## src/rtl/control_decode_stage_if.sv

```systemverilog
// Fetch-to-EX handshake bundle for the registered RV32I control decode stage.
// master drives instructions and EX readiness; slave is the decode stage.
interface control_decode_stage_if #(
    parameter int INST_W   = 32,
    parameter int ALU_OP_W = 5,
    parameter int BR_W     = 3
);
    logic                in_valid;
    logic                in_ready;
    logic [INST_W-1:0]   instruction;
    logic                flush;
    logic                out_valid;
    logic                out_ready;
    logic [ALU_OP_W-1:0] alu_op;
    logic [BR_W-1:0]     branch_type;
    logic                reg_write_en;
    logic                alu_mux_en;
    logic                store_byte;
    logic                load_byte;
    logic                mem_to_reg;
    logic                write_mem;
    logic                read_mem;
    logic                pc_absolute_jump_vec;
    logic                read_next_pc;
    logic [4:0]          rd;
    logic [4:0]          rs1;
    logic [4:0]          rs2;
    logic                illegal;
    logic                hazard_stall;

    modport master (
        output in_valid, instruction, flush, out_ready,
        input  in_ready, out_valid, alu_op, branch_type,
        input  reg_write_en, alu_mux_en, store_byte, load_byte,
        input  mem_to_reg, write_mem, read_mem,
        input  pc_absolute_jump_vec, read_next_pc,
        input  rd, rs1, rs2, illegal, hazard_stall
    );

    modport slave (
        input  in_valid, instruction, flush, out_ready,
        output in_ready, out_valid, alu_op, branch_type,
        output reg_write_en, alu_mux_en, store_byte, load_byte,
        output mem_to_reg, write_mem, read_mem,
        output pc_absolute_jump_vec, read_next_pc,
        output rd, rs1, rs2, illegal, hazard_stall
    );
endinterface

```

## src/rtl/control_decode_stage.sv

```systemverilog
// Registered RV32I control decode stage with load-use bubble insertion.
// Optional feature macro: CLU_SLT_EN (legal SLT/SLTU/SLTI/SLTIU decode).
module control_decode_stage #(
    parameter int INST_W   = 32,
    parameter int ALU_OP_W = 5,
    parameter int BR_W     = 3
) (
    input logic                   clk,
    input logic                   nrst,
    control_decode_stage_if.slave bus
);

    // ALU ops come in reg/imm pairs; FOP_SUBI is reserved and never decoded
    localparam logic [ALU_OP_W-1:0] FOP_ADD   = ALU_OP_W'(0);
    localparam logic [ALU_OP_W-1:0] FOP_ADDI  = ALU_OP_W'(1);
    localparam logic [ALU_OP_W-1:0] FOP_SUB   = ALU_OP_W'(2);
    localparam logic [ALU_OP_W-1:0] FOP_SLL   = ALU_OP_W'(4);
    localparam logic [ALU_OP_W-1:0] FOP_SLLI  = ALU_OP_W'(5);
    localparam logic [ALU_OP_W-1:0] FOP_SRL   = ALU_OP_W'(6);
    localparam logic [ALU_OP_W-1:0] FOP_SRLI  = ALU_OP_W'(7);
    localparam logic [ALU_OP_W-1:0] FOP_SRA   = ALU_OP_W'(8);
    localparam logic [ALU_OP_W-1:0] FOP_SRAI  = ALU_OP_W'(9);
    localparam logic [ALU_OP_W-1:0] FOP_AND   = ALU_OP_W'(10);
    localparam logic [ALU_OP_W-1:0] FOP_ANDI  = ALU_OP_W'(11);
    localparam logic [ALU_OP_W-1:0] FOP_OR    = ALU_OP_W'(12);
    localparam logic [ALU_OP_W-1:0] FOP_ORI   = ALU_OP_W'(13);
    localparam logic [ALU_OP_W-1:0] FOP_XOR   = ALU_OP_W'(14);
    localparam logic [ALU_OP_W-1:0] FOP_XORI  = ALU_OP_W'(15);
    localparam logic [ALU_OP_W-1:0] FOP_IMM   = ALU_OP_W'(16);
`ifdef CLU_SLT_EN
    localparam logic [ALU_OP_W-1:0] FOP_SLT   = ALU_OP_W'(17);
    localparam logic [ALU_OP_W-1:0] FOP_SLTU  = ALU_OP_W'(18);
`endif

    localparam logic [BR_W-1:0] BR_NONE = BR_W'(0);
    localparam logic [BR_W-1:0] BR_BEQ  = BR_W'(1);
    localparam logic [BR_W-1:0] BR_BNE  = BR_W'(2);
    localparam logic [BR_W-1:0] BR_BLT  = BR_W'(3);
    localparam logic [BR_W-1:0] BR_BGE  = BR_W'(4);
    localparam logic [BR_W-1:0] BR_BLTU = BR_W'(5);
    localparam logic [BR_W-1:0] BR_BGEU = BR_W'(6);
    localparam logic [BR_W-1:0] BR_JUMP = BR_W'(7);

    typedef enum logic [1:0] {
        S_EMPTY,
        S_FULL,
        S_BUBBLE
    } state_t;

    typedef struct packed {
        logic [ALU_OP_W-1:0] alu_op;
        logic [BR_W-1:0]     br;
        logic                rw;
        logic                mux;
        logic                sb;
        logic                lb;
        logic                m2r;
        logic                wm;
        logic                rm;
        logic                pca;
        logic                np;
        logic                ill;
    } ctrl_t;

    logic [INST_W-1:0] w_raw;
    logic [31:0]       w_ins;
    logic [6:0]        w_opc;
    logic [2:0]        w_f3;
    logic [6:0]        w_f7;
    logic [4:0]        w_rd;
    logic [4:0]        w_rs1;
    logic [4:0]        w_rs2;
    logic              w_f7_z;
    logic              w_f7_alt;
    logic              w_is_r;
    logic              w_is_i;
    logic              w_is_ld;
    logic              w_is_st;
    logic              w_is_br;
    logic              w_is_jal;
    logic              w_is_jalr;
    logic              w_is_u;
    ctrl_t             w_dec;
    logic              w_ok;
    logic              w_use1;
    logic              w_use2;
    logic              w_hazard;
    logic              w_in_ready;
    logic              w_accept;

    state_t            r_state;
    ctrl_t             r_ctrl;
    logic [4:0]        r_rd;
    logic [4:0]        r_rs1;
    logic [4:0]        r_rs2;

    assign w_raw     = bus.instruction;
    assign w_ins     = w_raw[31:0];
    assign w_opc     = w_ins[6:0];
    assign w_rd      = w_ins[11:7];
    assign w_f3      = w_ins[14:12];
    assign w_rs1     = w_ins[19:15];
    assign w_rs2     = w_ins[24:20];
    assign w_f7      = w_ins[31:25];
    assign w_f7_z    = (w_f7 == 7'b0000000);
    assign w_f7_alt  = (w_f7 == 7'b0100000);

    assign w_is_r    = (w_opc == 7'b0110011);
    assign w_is_i    = (w_opc == 7'b0010011);
    assign w_is_ld   = (w_opc == 7'b0000011);
    assign w_is_st   = (w_opc == 7'b0100011);
    assign w_is_br   = (w_opc == 7'b1100011);
    assign w_is_jal  = (w_opc == 7'b1101111);
    assign w_is_jalr = (w_opc == 7'b1100111);
    assign w_is_u    = (w_opc == 7'b0110111) | (w_opc == 7'b0010111);

    always_comb begin
        w_dec  = '0;
        w_ok   = 1'b0;
        w_use1 = 1'b0;
        w_use2 = 1'b0;
        unique case (1'b1)
            w_is_r: begin
                w_use1   = 1'b1;
                w_use2   = 1'b1;
                w_dec.rw = 1'b1;
                unique case ({w_f7[5], w_f3})
                    4'b0_000: begin w_dec.alu_op = FOP_ADD; w_ok = w_f7_z;   end
                    4'b1_000: begin w_dec.alu_op = FOP_SUB; w_ok = w_f7_alt; end
                    4'b0_001: begin w_dec.alu_op = FOP_SLL; w_ok = w_f7_z;   end
                    4'b0_101: begin w_dec.alu_op = FOP_SRL; w_ok = w_f7_z;   end
                    4'b1_101: begin w_dec.alu_op = FOP_SRA; w_ok = w_f7_alt; end
                    4'b0_111: begin w_dec.alu_op = FOP_AND; w_ok = w_f7_z;   end
                    4'b0_110: begin w_dec.alu_op = FOP_OR;  w_ok = w_f7_z;   end
                    4'b0_100: begin w_dec.alu_op = FOP_XOR; w_ok = w_f7_z;   end
`ifdef CLU_SLT_EN
                    4'b0_010: begin w_dec.alu_op = FOP_SLT;  w_ok = w_f7_z; end
                    4'b0_011: begin w_dec.alu_op = FOP_SLTU; w_ok = w_f7_z; end
`endif
                    default:  w_ok = 1'b0;
                endcase
            end
            w_is_i: begin
                w_use1    = 1'b1;
                w_dec.rw  = 1'b1;
                w_dec.mux = 1'b1;
                unique case (w_f3)
                    3'b000: begin w_dec.alu_op = FOP_ADDI; w_ok = 1'b1;   end
                    3'b001: begin w_dec.alu_op = FOP_SLLI; w_ok = w_f7_z; end
                    3'b101: begin
                        w_dec.alu_op = w_f7[5] ? FOP_SRAI : FOP_SRLI;
                        w_ok         = w_f7_z | w_f7_alt;
                    end
                    3'b111: begin w_dec.alu_op = FOP_ANDI; w_ok = 1'b1; end
                    3'b110: begin w_dec.alu_op = FOP_ORI;  w_ok = 1'b1; end
                    3'b100: begin w_dec.alu_op = FOP_XORI; w_ok = 1'b1; end
`ifdef CLU_SLT_EN
                    3'b010: begin w_dec.alu_op = FOP_SLT;  w_ok = 1'b1; end
                    3'b011: begin w_dec.alu_op = FOP_SLTU; w_ok = 1'b1; end
`endif
                    default: w_ok = 1'b0;
                endcase
            end
            w_is_ld: begin
                w_use1       = 1'b1;
                w_ok         = (w_f3 == 3'b000) | (w_f3 == 3'b010);
                w_dec.alu_op = FOP_ADD;
                w_dec.mux    = 1'b1;
                w_dec.rw     = 1'b1;
                w_dec.rm     = 1'b1;
                w_dec.m2r    = 1'b1;
                w_dec.lb     = (w_f3 == 3'b000);
            end
            w_is_st: begin
                w_use1       = 1'b1;
                w_use2       = 1'b1;
                w_ok         = (w_f3 == 3'b000) | (w_f3 == 3'b010);
                w_dec.alu_op = FOP_ADD;
                w_dec.mux    = 1'b1;
                w_dec.wm     = 1'b1;
                w_dec.sb     = (w_f3 == 3'b000);
            end
            w_is_br: begin
                w_use1       = 1'b1;
                w_use2       = 1'b1;
                w_ok         = 1'b1;
                w_dec.alu_op = FOP_SUB;
                unique case (w_f3)
                    3'b000:  w_dec.br = BR_BEQ;
                    3'b001:  w_dec.br = BR_BNE;
                    3'b100:  w_dec.br = BR_BLT;
                    3'b101:  w_dec.br = BR_BGE;
                    3'b110:  w_dec.br = BR_BLTU;
                    3'b111:  w_dec.br = BR_BGEU;
                    default: w_ok     = 1'b0;
                endcase
            end
            w_is_jal: begin
                w_ok     = 1'b1;
                w_dec.br = BR_JUMP;
                w_dec.np = 1'b1;
                w_dec.rw = 1'b1;
            end
            w_is_jalr: begin
                w_use1    = 1'b1;
                w_ok      = (w_f3 == 3'b000);
                w_dec.br  = BR_JUMP;
                w_dec.np  = 1'b1;
                w_dec.rw  = 1'b1;
                w_dec.pca = 1'b1;
                w_dec.mux = 1'b1;
            end
            w_is_u: begin
                w_ok         = 1'b1;
                w_dec.alu_op = FOP_IMM;
                w_dec.mux    = 1'b1;
                w_dec.rw     = 1'b1;
            end
            default: w_ok = 1'b0;
        endcase
        if (!w_ok) begin
            w_dec     = '0;
            w_dec.br  = BR_NONE;
            w_dec.ill = 1'b1;
        end
    end

    // Held load retires this cycle while its consumer waits one slot
    assign w_hazard = (r_state == S_FULL) & r_ctrl.rm & (r_rd != 5'd0)
                    & bus.out_ready & bus.in_valid & ~bus.flush
                    & ((w_use1 & (w_rs1 == r_rd))
                     | (w_use2 & (w_rs2 == r_rd)));

    assign w_in_ready = ((r_state != S_FULL) | bus.out_ready) & ~w_hazard;
    assign w_accept   = bus.in_valid & w_in_ready;

    always_ff @(posedge clk) begin
        if (!nrst) begin
            r_state <= S_EMPTY;
            r_ctrl  <= '0;
            r_rd    <= '0;
            r_rs1   <= '0;
            r_rs2   <= '0;
        end else if (bus.flush) begin
            r_state <= S_EMPTY;
        end else begin
            unique case (r_state)
                S_FULL: begin
                    if (w_hazard)
                        r_state <= S_BUBBLE;
                    else if (bus.out_ready)
                        r_state <= w_accept ? S_FULL : S_EMPTY;
                end
                default: begin
                    if (w_accept)
                        r_state <= S_FULL;
                end
            endcase
            if (w_accept) begin
                r_ctrl <= w_dec;
                r_rd   <= w_rd;
                r_rs1  <= w_rs1;
                r_rs2  <= w_rs2;
            end
        end
    end

    assign bus.in_ready             = w_in_ready;
    assign bus.out_valid            = (r_state == S_FULL);
    assign bus.hazard_stall         = w_hazard;
    assign bus.alu_op               = r_ctrl.alu_op;
    assign bus.branch_type          = r_ctrl.br;
    assign bus.reg_write_en         = r_ctrl.rw;
    assign bus.alu_mux_en           = r_ctrl.mux;
    assign bus.store_byte           = r_ctrl.sb;
    assign bus.load_byte            = r_ctrl.lb;
    assign bus.mem_to_reg           = r_ctrl.m2r;
    assign bus.write_mem            = r_ctrl.wm;
    assign bus.read_mem             = r_ctrl.rm;
    assign bus.pc_absolute_jump_vec = r_ctrl.pca;
    assign bus.read_next_pc         = r_ctrl.np;
    assign bus.illegal              = r_ctrl.ill;
    assign bus.rd                   = r_rd;
    assign bus.rs1                  = r_rs1;
    assign bus.rs2                  = r_rs2;

endmodule

```

## src/flat_wrapper.sv

```systemverilog
// flat-port wrapper written by rule: the top's interface ports become plain ports
module control_decode_stage_flat 
#(
    parameter int INST_W   = 32,
    parameter int ALU_OP_W = 5,
    parameter int BR_W     = 3
)
  (clk, nrst, bus_in_valid, bus_instruction, bus_flush, bus_out_ready, bus_in_ready, bus_out_valid, bus_alu_op, bus_branch_type, bus_reg_write_en, bus_alu_mux_en, bus_store_byte, bus_load_byte, bus_mem_to_reg, bus_write_mem, bus_read_mem, bus_pc_absolute_jump_vec, bus_read_next_pc, bus_rd, bus_rs1, bus_rs2, bus_illegal, bus_hazard_stall);
  control_decode_stage_if #(.INST_W(INST_W), .ALU_OP_W(ALU_OP_W), .BR_W(BR_W)) bus_i ();
  input logic clk;
  input logic nrst;
  input wire logic [$bits(bus_i.in_valid)-1:0] bus_in_valid;
  input wire logic [$bits(bus_i.instruction)-1:0] bus_instruction;
  input wire logic [$bits(bus_i.flush)-1:0] bus_flush;
  input wire logic [$bits(bus_i.out_ready)-1:0] bus_out_ready;
  output wire logic [$bits(bus_i.in_ready)-1:0] bus_in_ready;
  output wire logic [$bits(bus_i.out_valid)-1:0] bus_out_valid;
  output wire logic [$bits(bus_i.alu_op)-1:0] bus_alu_op;
  output wire logic [$bits(bus_i.branch_type)-1:0] bus_branch_type;
  output wire logic [$bits(bus_i.reg_write_en)-1:0] bus_reg_write_en;
  output wire logic [$bits(bus_i.alu_mux_en)-1:0] bus_alu_mux_en;
  output wire logic [$bits(bus_i.store_byte)-1:0] bus_store_byte;
  output wire logic [$bits(bus_i.load_byte)-1:0] bus_load_byte;
  output wire logic [$bits(bus_i.mem_to_reg)-1:0] bus_mem_to_reg;
  output wire logic [$bits(bus_i.write_mem)-1:0] bus_write_mem;
  output wire logic [$bits(bus_i.read_mem)-1:0] bus_read_mem;
  output wire logic [$bits(bus_i.pc_absolute_jump_vec)-1:0] bus_pc_absolute_jump_vec;
  output wire logic [$bits(bus_i.read_next_pc)-1:0] bus_read_next_pc;
  output wire logic [$bits(bus_i.rd)-1:0] bus_rd;
  output wire logic [$bits(bus_i.rs1)-1:0] bus_rs1;
  output wire logic [$bits(bus_i.rs2)-1:0] bus_rs2;
  output wire logic [$bits(bus_i.illegal)-1:0] bus_illegal;
  output wire logic [$bits(bus_i.hazard_stall)-1:0] bus_hazard_stall;
  assign bus_i.in_valid = bus_in_valid;
  assign bus_i.instruction = bus_instruction;
  assign bus_i.flush = bus_flush;
  assign bus_i.out_ready = bus_out_ready;
  assign bus_in_ready = bus_i.in_ready;
  assign bus_out_valid = bus_i.out_valid;
  assign bus_alu_op = bus_i.alu_op;
  assign bus_branch_type = bus_i.branch_type;
  assign bus_reg_write_en = bus_i.reg_write_en;
  assign bus_alu_mux_en = bus_i.alu_mux_en;
  assign bus_store_byte = bus_i.store_byte;
  assign bus_load_byte = bus_i.load_byte;
  assign bus_mem_to_reg = bus_i.mem_to_reg;
  assign bus_write_mem = bus_i.write_mem;
  assign bus_read_mem = bus_i.read_mem;
  assign bus_pc_absolute_jump_vec = bus_i.pc_absolute_jump_vec;
  assign bus_read_next_pc = bus_i.read_next_pc;
  assign bus_rd = bus_i.rd;
  assign bus_rs1 = bus_i.rs1;
  assign bus_rs2 = bus_i.rs2;
  assign bus_illegal = bus_i.illegal;
  assign bus_hazard_stall = bus_i.hazard_stall;
  control_decode_stage #(.INST_W(INST_W), .ALU_OP_W(ALU_OP_W), .BR_W(BR_W)) u_core (.clk(clk), .nrst(nrst), .bus(bus_i));
endmodule
```

## config.mk

```make
export PLATFORM = ihp-sg13g2
export DESIGN_NAME = control_decode_stage_flat
export DESIGN_NICKNAME = d
export VERILOG_FILES = /design/src/rtl/control_decode_stage_if.sv /design/src/rtl/control_decode_stage.sv /design/src/flat_wrapper.sv
export SDC_FILE = /design/constraint.sdc
export NUM_CORES = 1
export LEC_CHECK = 0
export BUFFER_PORTS_ARGS = -buffer_cell sg13g2_buf_2
export CAP_MARGIN = 10
export CORE_UTILIZATION = 36
export DETAILED_ROUTE_END_ITERATION = 8
export GPL_TIMING_DRIVEN = 1
export PLACE_DENSITY = 0.61
export SLEW_MARGIN = 20
export SYNTH_ARGS = -nofsm -noshare
export SYNTH_HDL_FRONTEND = slang
export SYNTH_SLANG_ARGS = --single-unit
export TNS_END_PERCENT = 50
```

## constraint.sdc

```tcl
create_clock -name clk -period 1.4 [get_ports clk]
set_clock_uncertainty 0.1 [all_clocks]
set_input_delay 0.07 -clock clk [delete_from_list [all_inputs] [get_ports clk]]
set_output_delay 0.07 -clock clk [all_outputs]
set_load 0.05 [all_outputs]
```

# --- Word level (Yosys, flattened, before mapping) ---
# Cells that the tools add are included.
word_totals:
  word_cells: 107
  latch_bits: 0
  in_bits: 37
  ram_bits: 0
  ff_bits: 35
  mem_count: 0
  output_inout_bits: 36
  mem_bits_ro: 0
op_classes:
  addsub: 0
  multipliers: 0
  n_eq_ne: 28
  bitwise: 18
  n_reduce_logical: 19
  order_cmp: 0
  n_shift: 0
  n_div: 0
  muxes: 26
ops:
  columns: ["op", "n"]
  rows:
  - ["one-hot mux 5 bit (6 select lines)", 1]
  - ["== test 7 x 6 -> 1 bit, second input constant", 4]
  - ["one-hot mux 4 bit (7 select lines)", 1]
  - ["OR reduction 6 bit", 4]
  - ["== test 7 bit, second input constant", 3]
  - ["one-hot mux 5 bit (4 select lines)", 1]
  - ["2-to-1 mux 18 bit", 1]
  - ["one-hot mux 3 bit (6 select lines)", 1]
  - ["== test 4 x 3 -> 1 bit, second input constant", 4]
  - ["== test 7 x 5 -> 1 bit, second input constant", 2]
  - ["== test 3 bit, second input constant", 4]
  - ["2-to-1 mux 1 bit", 11]
  - ["bitwise AND 1 bit", 10]
  - ["== test 5 bit", 2]
  - ["2-to-1 mux 2 bit", 5]
  - ["OR reduction 2 bit", 5]
  - ["== test 4 bit, second input constant", 2]
  - ["== test 7 x 2 -> 1 bit, second input constant", 1]
  - ["zero test 7 bit", 1]
  - ["one-hot mux 1 bit (6 select lines)", 1]
  - ["one-hot mux 3 bit (2 select lines)", 1]
  - ["bitwise OR 1 bit", 5]
  - ["nonzero test 5 bit", 1]
  - ["OR reduction 5 bit", 1]
  - ["other kinds (16)", 19]

# --- Depth between registers and ports, before layout ---
# Gate-level depths: netlist of run 1.
depth:
  word_depth: 14
  depth_mapped: 9
  mapped_depth_nobuf: 6

# --- Least setup slack after synthesis of run 1 ---
# No wires, ideal clock.
synth_path:
  path_type: "register -> output"
  from: "register u_core.r_state[0]"
  to: "output bus_in_ready"
  slack_ps: -214
  path_stages_with_launch: 7
  n_path_buf: 0
  arrival_time_ps: 1444
  cell_sequence: "dfrbpq_1 nor2b_1 and4_1 o21ai_1 or2_2 inv_1 nor2_1"
synth_between:
  elab_chain_len: 9
synth_rtl:
  columns: ["item", "line", "source"]
  rows:
  - ["from (decl)", "control_decode_stage.sv:91", "state_t r_state;"]
  - ["from (signal assigned)", "control_decode_stage.sv:252", "r_state <= w_accept ? S_FULL : S_EMPTY;"]
  - ["== test 2 x 1 -> 1 bit", null, null]
  - ["net bus_out_valid", "flat_wrapper.sv:17", "output wire logic [$bits(bus_i.out_valid)-1:0] bus_out_valid;"]
  - ["bitwise AND 1 bit (2 in a row)", "control_decode_stage.sv:229", "assign w_hazard = (r_state == S_FULL) & r_ctrl.rm & (r_rd != 5'd0)"]
  - ["bitwise AND 1 bit (3 in a row)", "control_decode_stage.sv:230", "& bus.out_ready & bus.in_valid & ~bus.flush"]
  - ["bitwise AND 1 bit", "control_decode_stage.sv:231", "& ((w_use1 & (w_rs1 == r_rd))"]
  - ["net bus_hazard_stall", "flat_wrapper.sv:33", "output wire logic [$bits(bus_i.hazard_stall)-1:0] bus_hazard_stall;"]
  - ["inverter 1 bit", "control_decode_stage.sv:234", "assign w_in_ready = ((r_state != S_FULL) | bus.out_ready) & ~w_hazard;"]
  - ["bitwise AND 1 bit", "control_decode_stage.sv:234", null]
  - ["to (decl)", "flat_wrapper.sv:16", "output wire logic [$bits(bus_i.in_ready)-1:0] bus_in_ready;"]
# The timed path passes the listed nets, and every way through them passes these cells.

# --- Worst setup path after layout of run 1 ---
layout_path:
  from: "register u_core.r_rd[3] (netlist: u_core.bus.rd[3])"
  to: "register u_core.r_rs2[0] (netlist: u_core.bus.rs2[0])"
layout_between:
  elab_chain_len: 10
layout_rtl:
  columns: ["item", "line", "source"]
  rows:
  - ["from (decl)", "control_decode_stage.sv:93", "logic [4:0] r_rd;"]
  - ["from (signal assigned)", "control_decode_stage.sv:261", "r_rd <= w_rd;"]
  - ["nonzero test 5 bit", "control_decode_stage.sv:229", null]
  - ["bitwise AND 1 bit", "control_decode_stage.sv:229", null]
  - ["bitwise AND 1 bit (3 in a row)", "control_decode_stage.sv:230", null]
  - ["bitwise AND 1 bit *", "control_decode_stage.sv:231", null]
  - ["inverter 1 bit *", "control_decode_stage.sv:234", null]
  - ["bitwise AND 1 bit *", "control_decode_stage.sv:234", null]
  - ["bitwise AND 1 bit *", "control_decode_stage.sv:235", "assign w_accept = bus.in_valid & w_in_ready;"]
  - ["AND reduction 2 bit (no source line) *", null, null]
  - ["to (signal assigned)", "control_decode_stage.sv:263", "r_rs2 <= w_rs2;"]
  - ["to (decl)", "control_decode_stage.sv:95", "logic [4:0] r_rs2;"]
# Mark *: on every way between the ends. The rest lies on a longest branch, timed or not.
# A chain may end at the register's enable or synchronous reset.

==> results of run 1 <==
-- cells in the mapped netlist (all sizes together) --
cell type and n:
nand4 3, dfrbpq 34, and4 1, nand2b 17
nand3 34, buf 19, mux2 2, o21ai 37
or2 6, tiehi 1, nor2b 6, nand3b 3
nand2 33, and2 5, or4 2, a22oi 2
and3 1, xor2 10, inv 6, nor2 9
a21o 2, nor3 6, nor4 5, a21oi 12
a221oi 6, or3 1
-- kinds of logic after synthesis --
family / Yosys count / synth area share
multiplexers: 2 / 0.00920
buffers and inverters: 25 / 0.0795
AND/OR/NAND/NOR: 132 / 0.304
AO/OA/AOI/OAI: 59 / 0.147
XOR/XNOR: 10 / 0.0368
other: 1 / 0.00184
flip-flops: 34 / 0.422
-- worst paths after layout --
path	slack, ns	start	endpoint
worst max-delay path	-0.10	u_core.bus.rd[3]$_SDFFE_PN0P_	u_core.bus.rs2[0]$_SDFFE_PN0P_
worst min-delay path	0.05	bus_instruction[1]	u_core.bus.reg_write_en$_SDFFE_PN0P_
worst max register to register	-0.10	u_core.bus.rd[3]$_SDFFE_PN0P_	u_core.bus.rs2[0]$_SDFFE_PN0P_
worst min register to register	0.19	u_core.bus.rs2[4]$_SDFFE_PN0P_	u_core.bus.rs2[4]$_SDFFE_PN0P_
-- per-layer routing --
layer | global-route usage | vias to the layer above | wire length [µm]
Metal1 | - | 1266 | -
Metal2 | 0.174 | 1042 | 5180
Metal3 | 0.114 | 40 | 4460
Metal4 | 0 | 8 | 134
Metal5 | 0 | - | 15
-- through the flow --
stage	power, mW	hold WS, ns	util	instances
after floorplan	1.55	0.0751	-	296
after global placement	1.65	0.154	0.472	400
after detailed placement	1.66	0.153	0.472	400
after CTS	2.19	0.0197	0.528	437
after global routing	2.29	0.0425	0.529	439
final	2.19	0.0455	0.529	439
-- registers in the layout, summed over array words and instances (netlist names), 2 cells and up --
signal and cells:
u_core.bus.rs1 5, u_core.bus.rd 5, u_core.bus.rs2 5, u_core.bus.branch_type 3, u_core.bus.alu_op 5, u_core.r_state 2
-- repair_timing --
action / in CTS / in global routing
resized for setup: 16 / 1
endpoints found under the hold margin: 21 / 0
setup buffers: 3 / 2
endpoints found under the setup margin: 32 / 34
gates cloned: 0 / 0
pin swaps: 6 / 12
hold buffers: 19 / 0
-- final cells by class --
class                      instances  share of cell area
multi-input combinational        203               0.352
sequential                        34               0.298
timing repair buffer             147               0.270
tie                               34              0.0439
clock buffer                       9              0.0232
inverter                           6             0.00677
clock inverter                     6             0.00581
-- worst max-delay path: stages (launching register included) --
cell and delay (ns):
dfrbpq_2 0.20, xor2_1 0.12, nor4_2 0.18, a22oi_1 0.14
o21ai_1 0.17, buf_4 0.17, buf_1 0.14, nand3_1 0.11
o21ai_1 0.05
-- report_power, final --
| group | internal [mW] | switching, mW | total [mW] |
|---|---|---|---|
| clock network | 0.248 | 0.248 | 0.496 |
| logic | 0.154 | 0.184 | 0.337 |
| registers | 1.34 | 0.0106 | 1.35 |
==> run_results.csv, run 1 <==
group,metric,value,unit
cts,cts_inserted_buffers,9,
placed_design,dp_hpwl,7.72,mm
finish,fillers,665,
min_path,hold_path.class,"in -> reg",
status,violations,"negative setup slack",
floorplan,die_w,140,µm
route,wl,9.79,mm
timing,max_freq,666,MHz
finish,drive_gt1_frac,0.248,
floorplan,fp.dieH,140,µm
timing,rsz0062_at_grt,"yes",
cts,cts_tree,"built",
global_routing,grt_antenna_before_repair,0,
timing,setup-violations-final,32,
synth,avgSynthCellArea,15.0,µm²
power,vdd_drop_max,3550,µV
timing,tightest_slew,0.258,ns
route,ant_nets,0,
finish,regArea,1670,µm²
finish,design_area,5620,µm²
synth,ys_warn_count,1,
global_routing,grt_start_max_net_pins,9,
synth,seq_area_frac_synth,0.422,
route,route.detailed.drc,0,
route,avgViaCountPerCell,5.37,
min_path,hold_path_depth,5,
cts,cts_max_level,3,
floorplan,rows,27,
setup_path,cp_max_fo,8,
placed_design,place_congestion,0.558,
global_routing,grt_pass1_vias,2459,
setup_path,critical_path_class,"reg -> reg",
timing,fin_tns_setup,-1.43,ns
finish,area_growth,42.5,%
floorplan,io_pins,73,
synth,synth_cells,263,
placed_design,post-place-ws,-0.0838,ns
route,drt-initial-drc-count,135,
synth,ys_ff_latch,34,
route,wire_per_inst,22.3,µm
timing,fin_crit,1.50,ns
setup_path,reg2reg_depth,8,
timing,layout_setup_ws,-0.101,ns
synth,yosys.area.top_type,"dfrbpq_1",
synth,synth.cell_area,3950,µm²
setup_path,worstPathRequired,1.40,ns
route,dr.pass1.iters,4,
power,p_leak,335,nW
timing,drv_fanout,0,
cts,numClockSinks,34,
floorplan,taps,0,
finish,layout.cells.most_common,"buf_2",
cts,insertion_delay,0.22,ns
global_routing,grt_pass1_wl,15.4,mm
setup_path,critPathLaunchType,"flop",
floorplan,fp.coreArea,10600,µm²
route,vias,2356,
placed_design,placed_area,5020,µm²
global_routing,track_usage,0.0702,
cts,root_buffer,"buf_4",
setup_path,cp_data_arrival_time,1.50,ns
finish,multi_input_area,1980,µm²
synth,yosysTopAreaCellShare,0.422,
timing,finalHoldViolCount,0,
finish,diodes,0,
timing,max-slew-margin-rel,0.897,
placed_design,port_buffers,72,
job,max_cap_violations,0,
status,outcome,"finished with violations",
floorplan,die_area,19500,µm²
finish,layout_common_cells,"buf_2, buf_1, o21ai_1, nand3_1, tiehi",
floorplan,initial_utilization,0.371,
cts,clock_path_buffers,2,
global_routing,grt_overflow,0,
synth,synth_cell_type_count,32,
timing,timing_max_transition_violations_final,0,
setup_path,end_kind,"flop",
cts,clkTransAtPathRegs,0.04,ns
timing,period_share,1.07,
synth,synth_area_leaders,"dfrbpq_1, o21ai_1, nand3_1",
finish,final_nets,472,
power,powerDensity,389,nW/µm²
Note: power is estimated with default switching activity, not from simulation.
==> run 2, diff against run 1 <==
--- a/config.mk
+++ b/config.mk
@@ -5,12 +5,13 @@
 export SDC_FILE = /design/constraint.sdc
 export NUM_CORES = 1
 export LEC_CHECK = 0
-export BUFFER_PORTS_ARGS = -buffer_cell sg13g2_buf_2
+export ABC_AREA = 1
+export BUFFER_PORTS_ARGS = -buffer_cell sg13g2_buf_4
 export CAP_MARGIN = 10
 export CORE_UTILIZATION = 36
 export DETAILED_ROUTE_END_ITERATION = 8
 export GPL_TIMING_DRIVEN = 1
-export PLACE_DENSITY = 0.61
+export PLACE_DENSITY = 0.6
 export SLEW_MARGIN = 20
 export SYNTH_ARGS = -nofsm -noshare
 export SYNTH_HDL_FRONTEND = slang
==> run 2 against run 1 <==
The flow now finishes without violations. Critical path type is now in -> out. Clock power is 1% higher. Setup slack improved by 0.14 ns. Highest routed layer is now Metal4. Largest cell class unchanged. Synthesized cell count increased by 13%. Final cell count is 4.6% higher. Fmax is 10% higher.
==> run_results.csv, run 2 <==
group,metric,value,unit
cts,numClockSinks,34,
placed_design,numPlacedInstances,415,
power,p_sw,0.521,mW
route,wire_per_inst,22.0,µm
route,wl,10.1,mm
timing,period_share,0.971,
route,route.detailed.drc,0,
timing,fin_tns_setup,0,ns
finish,fillers,683,
route,dr.pass1.iters,4,
synth,synth-main-ff-cell,"dfrbpq_1",
power,swShare,0.221,
setup_path,critical_path_class,"in -> out",
global_routing,grt_start_max_net_pins,9,
synth,seq_area_frac_synth,0.379,
timing,rsz0062_at_grt,"yes",
power,comb_power_share,0.198,
power,p_total,2.36,mW
finish,layout_common_cells,"buf_4, nand2_1, nor2_2, tiehi, dfrbpq_1",
route,metal3_length,4.42,mm
floorplan,initial_utilization,0.378,
timing,tightest_slew,0.194,ns
setup_path,worstPathRequired,1.23,ns
power,clkPwrFrac,0.213,
finish,area_growth,44.5,%
floorplan,fp.coreArea,11600,µm²
finish,utilization,0.546,
cts,cts_max_level,3,
route,avgViaCountPerCell,4.96,
cts,cts_tree,"built",
finish,design_area,6350,µm²
placed_design,place_congestion,0.532,
timing,setup-violations-final,0,
power,vdd_drop_max,4900,µV
placed_design,placed_area,5660,µm²
finish,drive_gt1_frac,0.427,
job,max_cap_violations,0,
cts,root_buffer,"buf_4",
status,outcome,"complete, no violations",
finish,layout.cells.most_common,"buf_4",
floorplan,fp.dieH,146,µm
floorplan,io_pins,73,
global_routing,grt_pass1_wl,15.6,mm
setup_path,cp_max_fo,5,
power,p_int,1.83,mW
timing,fin_crit,1.36,ns
route,drt-initial-drc-count,60,
floorplan,die_w,146,µm
synth,synth_common_cells,"nand2_1, nor2_2, dfrbpq_1, nor2_1, inv_1",
global_routing,grt_antenna_before_repair,0,
route,ant_nets,0,
global_routing,grt_pass1_vias,2420,
route,vias,2277,
cts,cts_inserted_buffers,9,
synth,ys_warn_count,1,
power,powerDensity,371,nW/µm²
synth,synth.cell_area,4400,µm²
cts,clock_path_buffers,2,
synth,synth_area_leaders,"dfrbpq_1, nor2_2, nor3_2",
floorplan,die_area,21200,µm²
cts,insertion_delay,0.23,ns
timing,max-slew-margin-rel,0.923,
timing,drv_fanout,0,
setup_path,critPathLaunchType,"input port",
route,wl_metal2,5.59,mm
route,highest_layer,"Metal4",
synth,synth_cells,296,
finish,instances_no_fill,459,
synth,synth_most_common_cell,"nand2_1",
global_routing,grt_overflow,0,
global_routing,track_usage,0.0659,
finish,final_nets,492,
route,dr_wl_metal4,93,µm
synth,avgSynthCellArea,14.9,µm²
finish,diodes,0,
cts,clkTransAtPathRegs,0.04,ns
floorplan,taps,0,
synth,yosysTopAreaCellShare,0.379,
timing,finalHoldViolCount,0,
power,seq_power_share,0.589,
setup_path,end_kind,"primary output",
timing,max_freq,736,MHz
min_path,hold_path.class,"in -> reg",
power,p_leak,371,nW
placed_design,port_buffers,72,
setup_path,cp_data_arrival_time,1.19,ns
synth,synth_cell_type_count,27,
floorplan,rows,28,
synth,yosys.area.top_type,"dfrbpq_1",
synth,ys_ff_latch,34,
timing,timing_max_transition_violations_final,0,
placed_design,dp_hpwl,7.88,mm
-- run 2: cell types whose count changed after synthesis, sizes merged, moves of 9 or more --
cell,previous run,this run
a21oi,12,26
inv,6,25
nand2,33,57
nand2b,17,8
nand3,34,11
nor2,9,62
nor3,6,33
o21ai,37,2
-- run 2: worst max-delay path, cell delays in order --
cell and delay (ns):
dlygate4sd3_1 0.35, buf_4 0.10, xnor2_1 0.09, nand2_1 0.07
nor2_1 0.06, nand2_1 0.07, nand2_2 0.05, nand2_2 0.08
nand2_2 0.05, buf_2 0.09, inv_4 0.04, buf_16 0.08
-- run 2: cell type report --
cell class	count	area (µm²)	share of cell area
clock buffers	9	131	0.0206
clock inverters	6	32.7	0.00514
inverters	25	149	0.0234
multi-input cells	225	2320	0.366
flip-flops and latches	34	1670	0.264
tie cells	34	247	0.0388
repair buffers	126	1800	0.283
-- run 2: power by group through the flow --
stage          Combinational (mW)  Sequential (mW)  Clock, mW
2_1_floorplan               0.195             1.46          0
3_3_place_gp                0.408             1.40          0
3_5_place_dp                0.407             1.40          0
4_1_cts                     0.441             1.39      0.516
5_1_grt                     0.504             1.39      0.567
6_report                    0.465             1.39      0.502
-- run 2: cell families (layout without fill, tap and decap cells) --
logic type                after synthesis  in the layout  share of synthesized area
xor gates and xnor gates                8              8                     0.0264
buffers and inverters                  36            166                      0.101
DFF                                    34             34                      0.379
and+or+nand+nor                       188            188                      0.421
AOI/OAI and AO/OA                      29             29                     0.0714
other                                   1             34                    0.00165
-- run 2: layer usage --
layer   up-vias  global-route usage
Metal1     1272                   -
Metal2      986               0.166
Metal3       19               0.105
Metal4        0                   0
Metal5        -                   0
-- run 2: timing repair --
| action | CTS | global route |
|---|---|---|
| gates resized for setup | 1 | 24 |
| setup endpoints to repair | 7 | 31 |
| hold buffers | 18 | 0 |
| endpoints found under the hold margin | 20 | 0 |
| gates cloned | 0 | 0 |
| pin swaps | 0 | 19 |
| setup buffers | 0 | 11 |
-- run 2: path summary, 6_finish.rpt --
| kind | endpoint | depth (start not counted) | from | slack (ns) |
|---|---|---|---|---|
| setup / recovery | bus_in_ready | 12 | bus_instruction[17] | 0.04 |
| hold / removal | u_core.bus.branch_type[0]$_SDFFE_PN0P_ | 4 | bus_instruction[12] | 0.04 |
| setup reg to reg | u_core.bus.branch_type[0]$_SDFFE_PN0P_ | 10 | u_core.bus.rd[0]$_SDFFE_PN0P_ | 0.09 |
| hold reg to reg | u_core.bus.load_byte$_SDFFE_PN0P_ | 2 | u_core.bus.load_byte$_SDFFE_PN0P_ | 0.21 |
-- run 2: metrics by stage --
step	hold slack, ns	setup WS, ns
floorplan	0.0559	0.00917
global placement	0.159	0.0193
detailed placement	0.159	0.00508
CTS	0.0281	0.00363
global route	0.0527	-0.0542
finish	0.0386	0.0407
==> run 3, diff against run 2 <==
==> constraint.sdc (replaced) <==
create_clock -name clk -period 1.3 [get_ports clk]
set_clock_uncertainty 0.1 [all_clocks]
set_input_delay 0.065 -clock clk [delete_from_list [all_inputs] [get_ports clk]]
set_output_delay 0.065 -clock clk [all_outputs]
set_load 0.05 [all_outputs]
==> run 3 against run 2 <==
The run now ends with negative setup slack unresolved. Hold slack worse by 0.013 ns. Critical path depth unchanged. Sequential share of layout area down 0.84 points. Clock-buffer cell count unchanged. Total power up 8.5%. Combinational power up 13%. Non-clock buffer count up 17. Setup slack worse by 0.078 ns. Die area unchanged. Sequential power up 7%. Register-to-register slack worse by 0.13 ns.
==> run_results.csv, run 3 (same netlist as run 2, synthesis figures left out) <==
group,metric,value,unit
route,dr.pass1.iters,4,
floorplan,taps,0,
finish,design_area,6560,µm²
placed_design,port_buffers,72,
timing,max_freq,748,MHz
setup_path,critical_path_class,"reg -> reg",
power,powerDensity,390,nW/µm²
cts,cts_max_level,3,
placed_design,numPlacedInstances,435,
setup_path,cp_data_arrival_time,1.34,ns
route,wl,10.3,mm
cts,root_buffer,"buf_4",
route,vias,2336,
global_routing,grt_overflow,0,
floorplan,io_pins,73,
cts,numClockSinks,34,
global_routing,grt_start_max_net_pins,9,
finish,diodes,0,
route,wire_per_inst,21.5,µm
finish,layout_common_cells,"buf_4, nor2_2, nand2_1, tiehi, buf_1",
power,seq_power_share,0.584,
timing,layout_setup_ws,-0.0377,ns
placed_design,dp_hpwl,8.31,mm
timing,rsz0062_at_grt,"yes",
placed_design,placed_area,5800,µm²
power,comb_power_share,0.205,
finish,instances_no_fill,476,
finish,fillers,692,
power,p_sw,0.566,mW
placed_design,place_congestion,0.532,
floorplan,initial_utilization,0.378,
finish,drive_gt1_frac,0.443,
status,violations,"negative setup slack",
min_path,hold_path.class,"in -> reg",
floorplan,fp.coreArea,11600,µm²
finish,layout.cells.most_common,"buf_4",
setup_path,end_kind,"flop",
timing,finalHoldViolCount,0,
placed_design,post-place-ws,-0.105,ns
setup_path,cp_max_fo,6,
timing,tightest_slew,0.252,ns
route,avgViaCountPerCell,4.91,
power,vdd_drop_max,6530,µV
global_routing,grt_antenna_before_repair,0,
floorplan,rows,28,
floorplan,die_area,21200,µm²
cts,clock_path_buffers,2,
timing,drv_fanout,0,
timing,fin_tns_setup,-0.120,ns
global_routing,grt_pass1_wl,16.4,mm
setup_path,critPathLaunchType,"flop",
floorplan,fp.dieH,146,µm
cts,cts_tree,"built",
finish,area_growth,49.2,%
route,route.detailed.drc,0,
global_routing,track_usage,0.0687,
route,ant_nets,0,
route,drt-initial-drc-count,138,
cts,cts_inserted_buffers,9,
power,p_int,1.99,mW
timing,period_share,1.03,
timing,max-slew-margin-rel,0.899,
cts,insertion_delay,0.22,ns
timing,setup-violations-final,5,
global_routing,grt_pass1_vias,2645,
timing,whs,0.0257,ns
setup_path,worstPathRequired,1.30,ns
job,max_cap_violations,0,
status,outcome,"finished with violations",
timing,timing_max_transition_violations_final,0,
timing,fin_crit,1.34,ns
cts,clkTransAtPathRegs,0.04,ns
power,p_leak,359,nW
finish,final_nets,509,
floorplan,die_w,146,µm
power,swShare,0.221,
power,clkPwrFrac,0.211,
[run 3: cell count changes in the layout (fill, tap and decap cells not counted), moves of 2 or more]
cell     before  now
buf_8         5   11
nand2_1      40   38
nor3_1       12   10
buf_1        22   31
nand2_2      17   19
buf_16        3    1
a21oi_1      17   15
nor3_2       21   23
a21oi_2       9   11
buf_4        79   81
[run 3: metrics by stage]
step                      utilization  power (mW)
final                           0.564        2.56
after CTS                       0.557        2.57
after floorplan                     -        1.79
after detailed placement        0.498        1.96
after global routing            0.564        2.67
after global placement          0.498        1.96
[run 3: final timing paths]
path                             startpoint                                      to  slack, ns  cells past startpoint
max           u_core.bus.rd[3]$_SDFFE_PN0P_           u_core.bus.rd[1]$_SDFFE_PN0P_      -0.04                     12
min                     bus_instruction[12]  u_core.bus.branch_type[0]$_SDFFE_PN0P_       0.03                      4
min reg2reg  u_core.r_state[0]$_SDFFE_PP0P_          u_core.r_state[0]$_SDFFE_PP0P_       0.21                      2
max reg2reg   u_core.bus.rd[3]$_SDFFE_PN0P_           u_core.bus.rd[1]$_SDFFE_PN0P_      -0.04                     12
[run 3: layout make-up]
type,instances,area (µm²),share of cell area
multi-input combinational,225,2360,0.360
timing repair buffer,143,1970,0.300
sequential,34,1670,0.255
tie,34,247,0.0376
inverter,25,151,0.0229
clock buffer,9,131,0.0199
clock inverter,6,32.7,0.00498
[run 3: power by group through the flow]
stage,clock [mW],sequential [mW],combinational (mW)
after floorplan,0,1.58,0.210
after global placement,0,1.51,0.448
after detailed placement,0,1.51,0.449
after CTS,0.560,1.49,0.514
after global routing,0.611,1.50,0.566
final,0.539,1.49,0.524
[run 3: critical path, stage by stage, from the launching register on]
cell	delay [ns]
dfrbpq_2	0.21
xnor2_1	0.09
nand3_1	0.11
nor2_2	0.08
nand2_2	0.06
nand2_2	0.04
nand2_2	0.07
nand3_1	0.08
buf_8	0.11
buf_4	0.09
buf_8	0.07
nor2_2	0.03
nor3_2	0.07
[run 3: timing repair]
action / in CTS / in global routing
pin swaps: 5 / 8
setup buffers: 4 / 3
resized for setup: 30 / 8
setup endpoints to repair: 34 / 35
hold buffers: 19 / 0
hold endpoints to repair: 20 / 0
[run 3: metal layers]
metal,track usage,routed length [µm],up-vias
Metal4,0,39,0
Metal1,-,-,1305
Metal5,0,0,-
Metal3,0.119,4830,8
Metal2,0.161,5380,1023
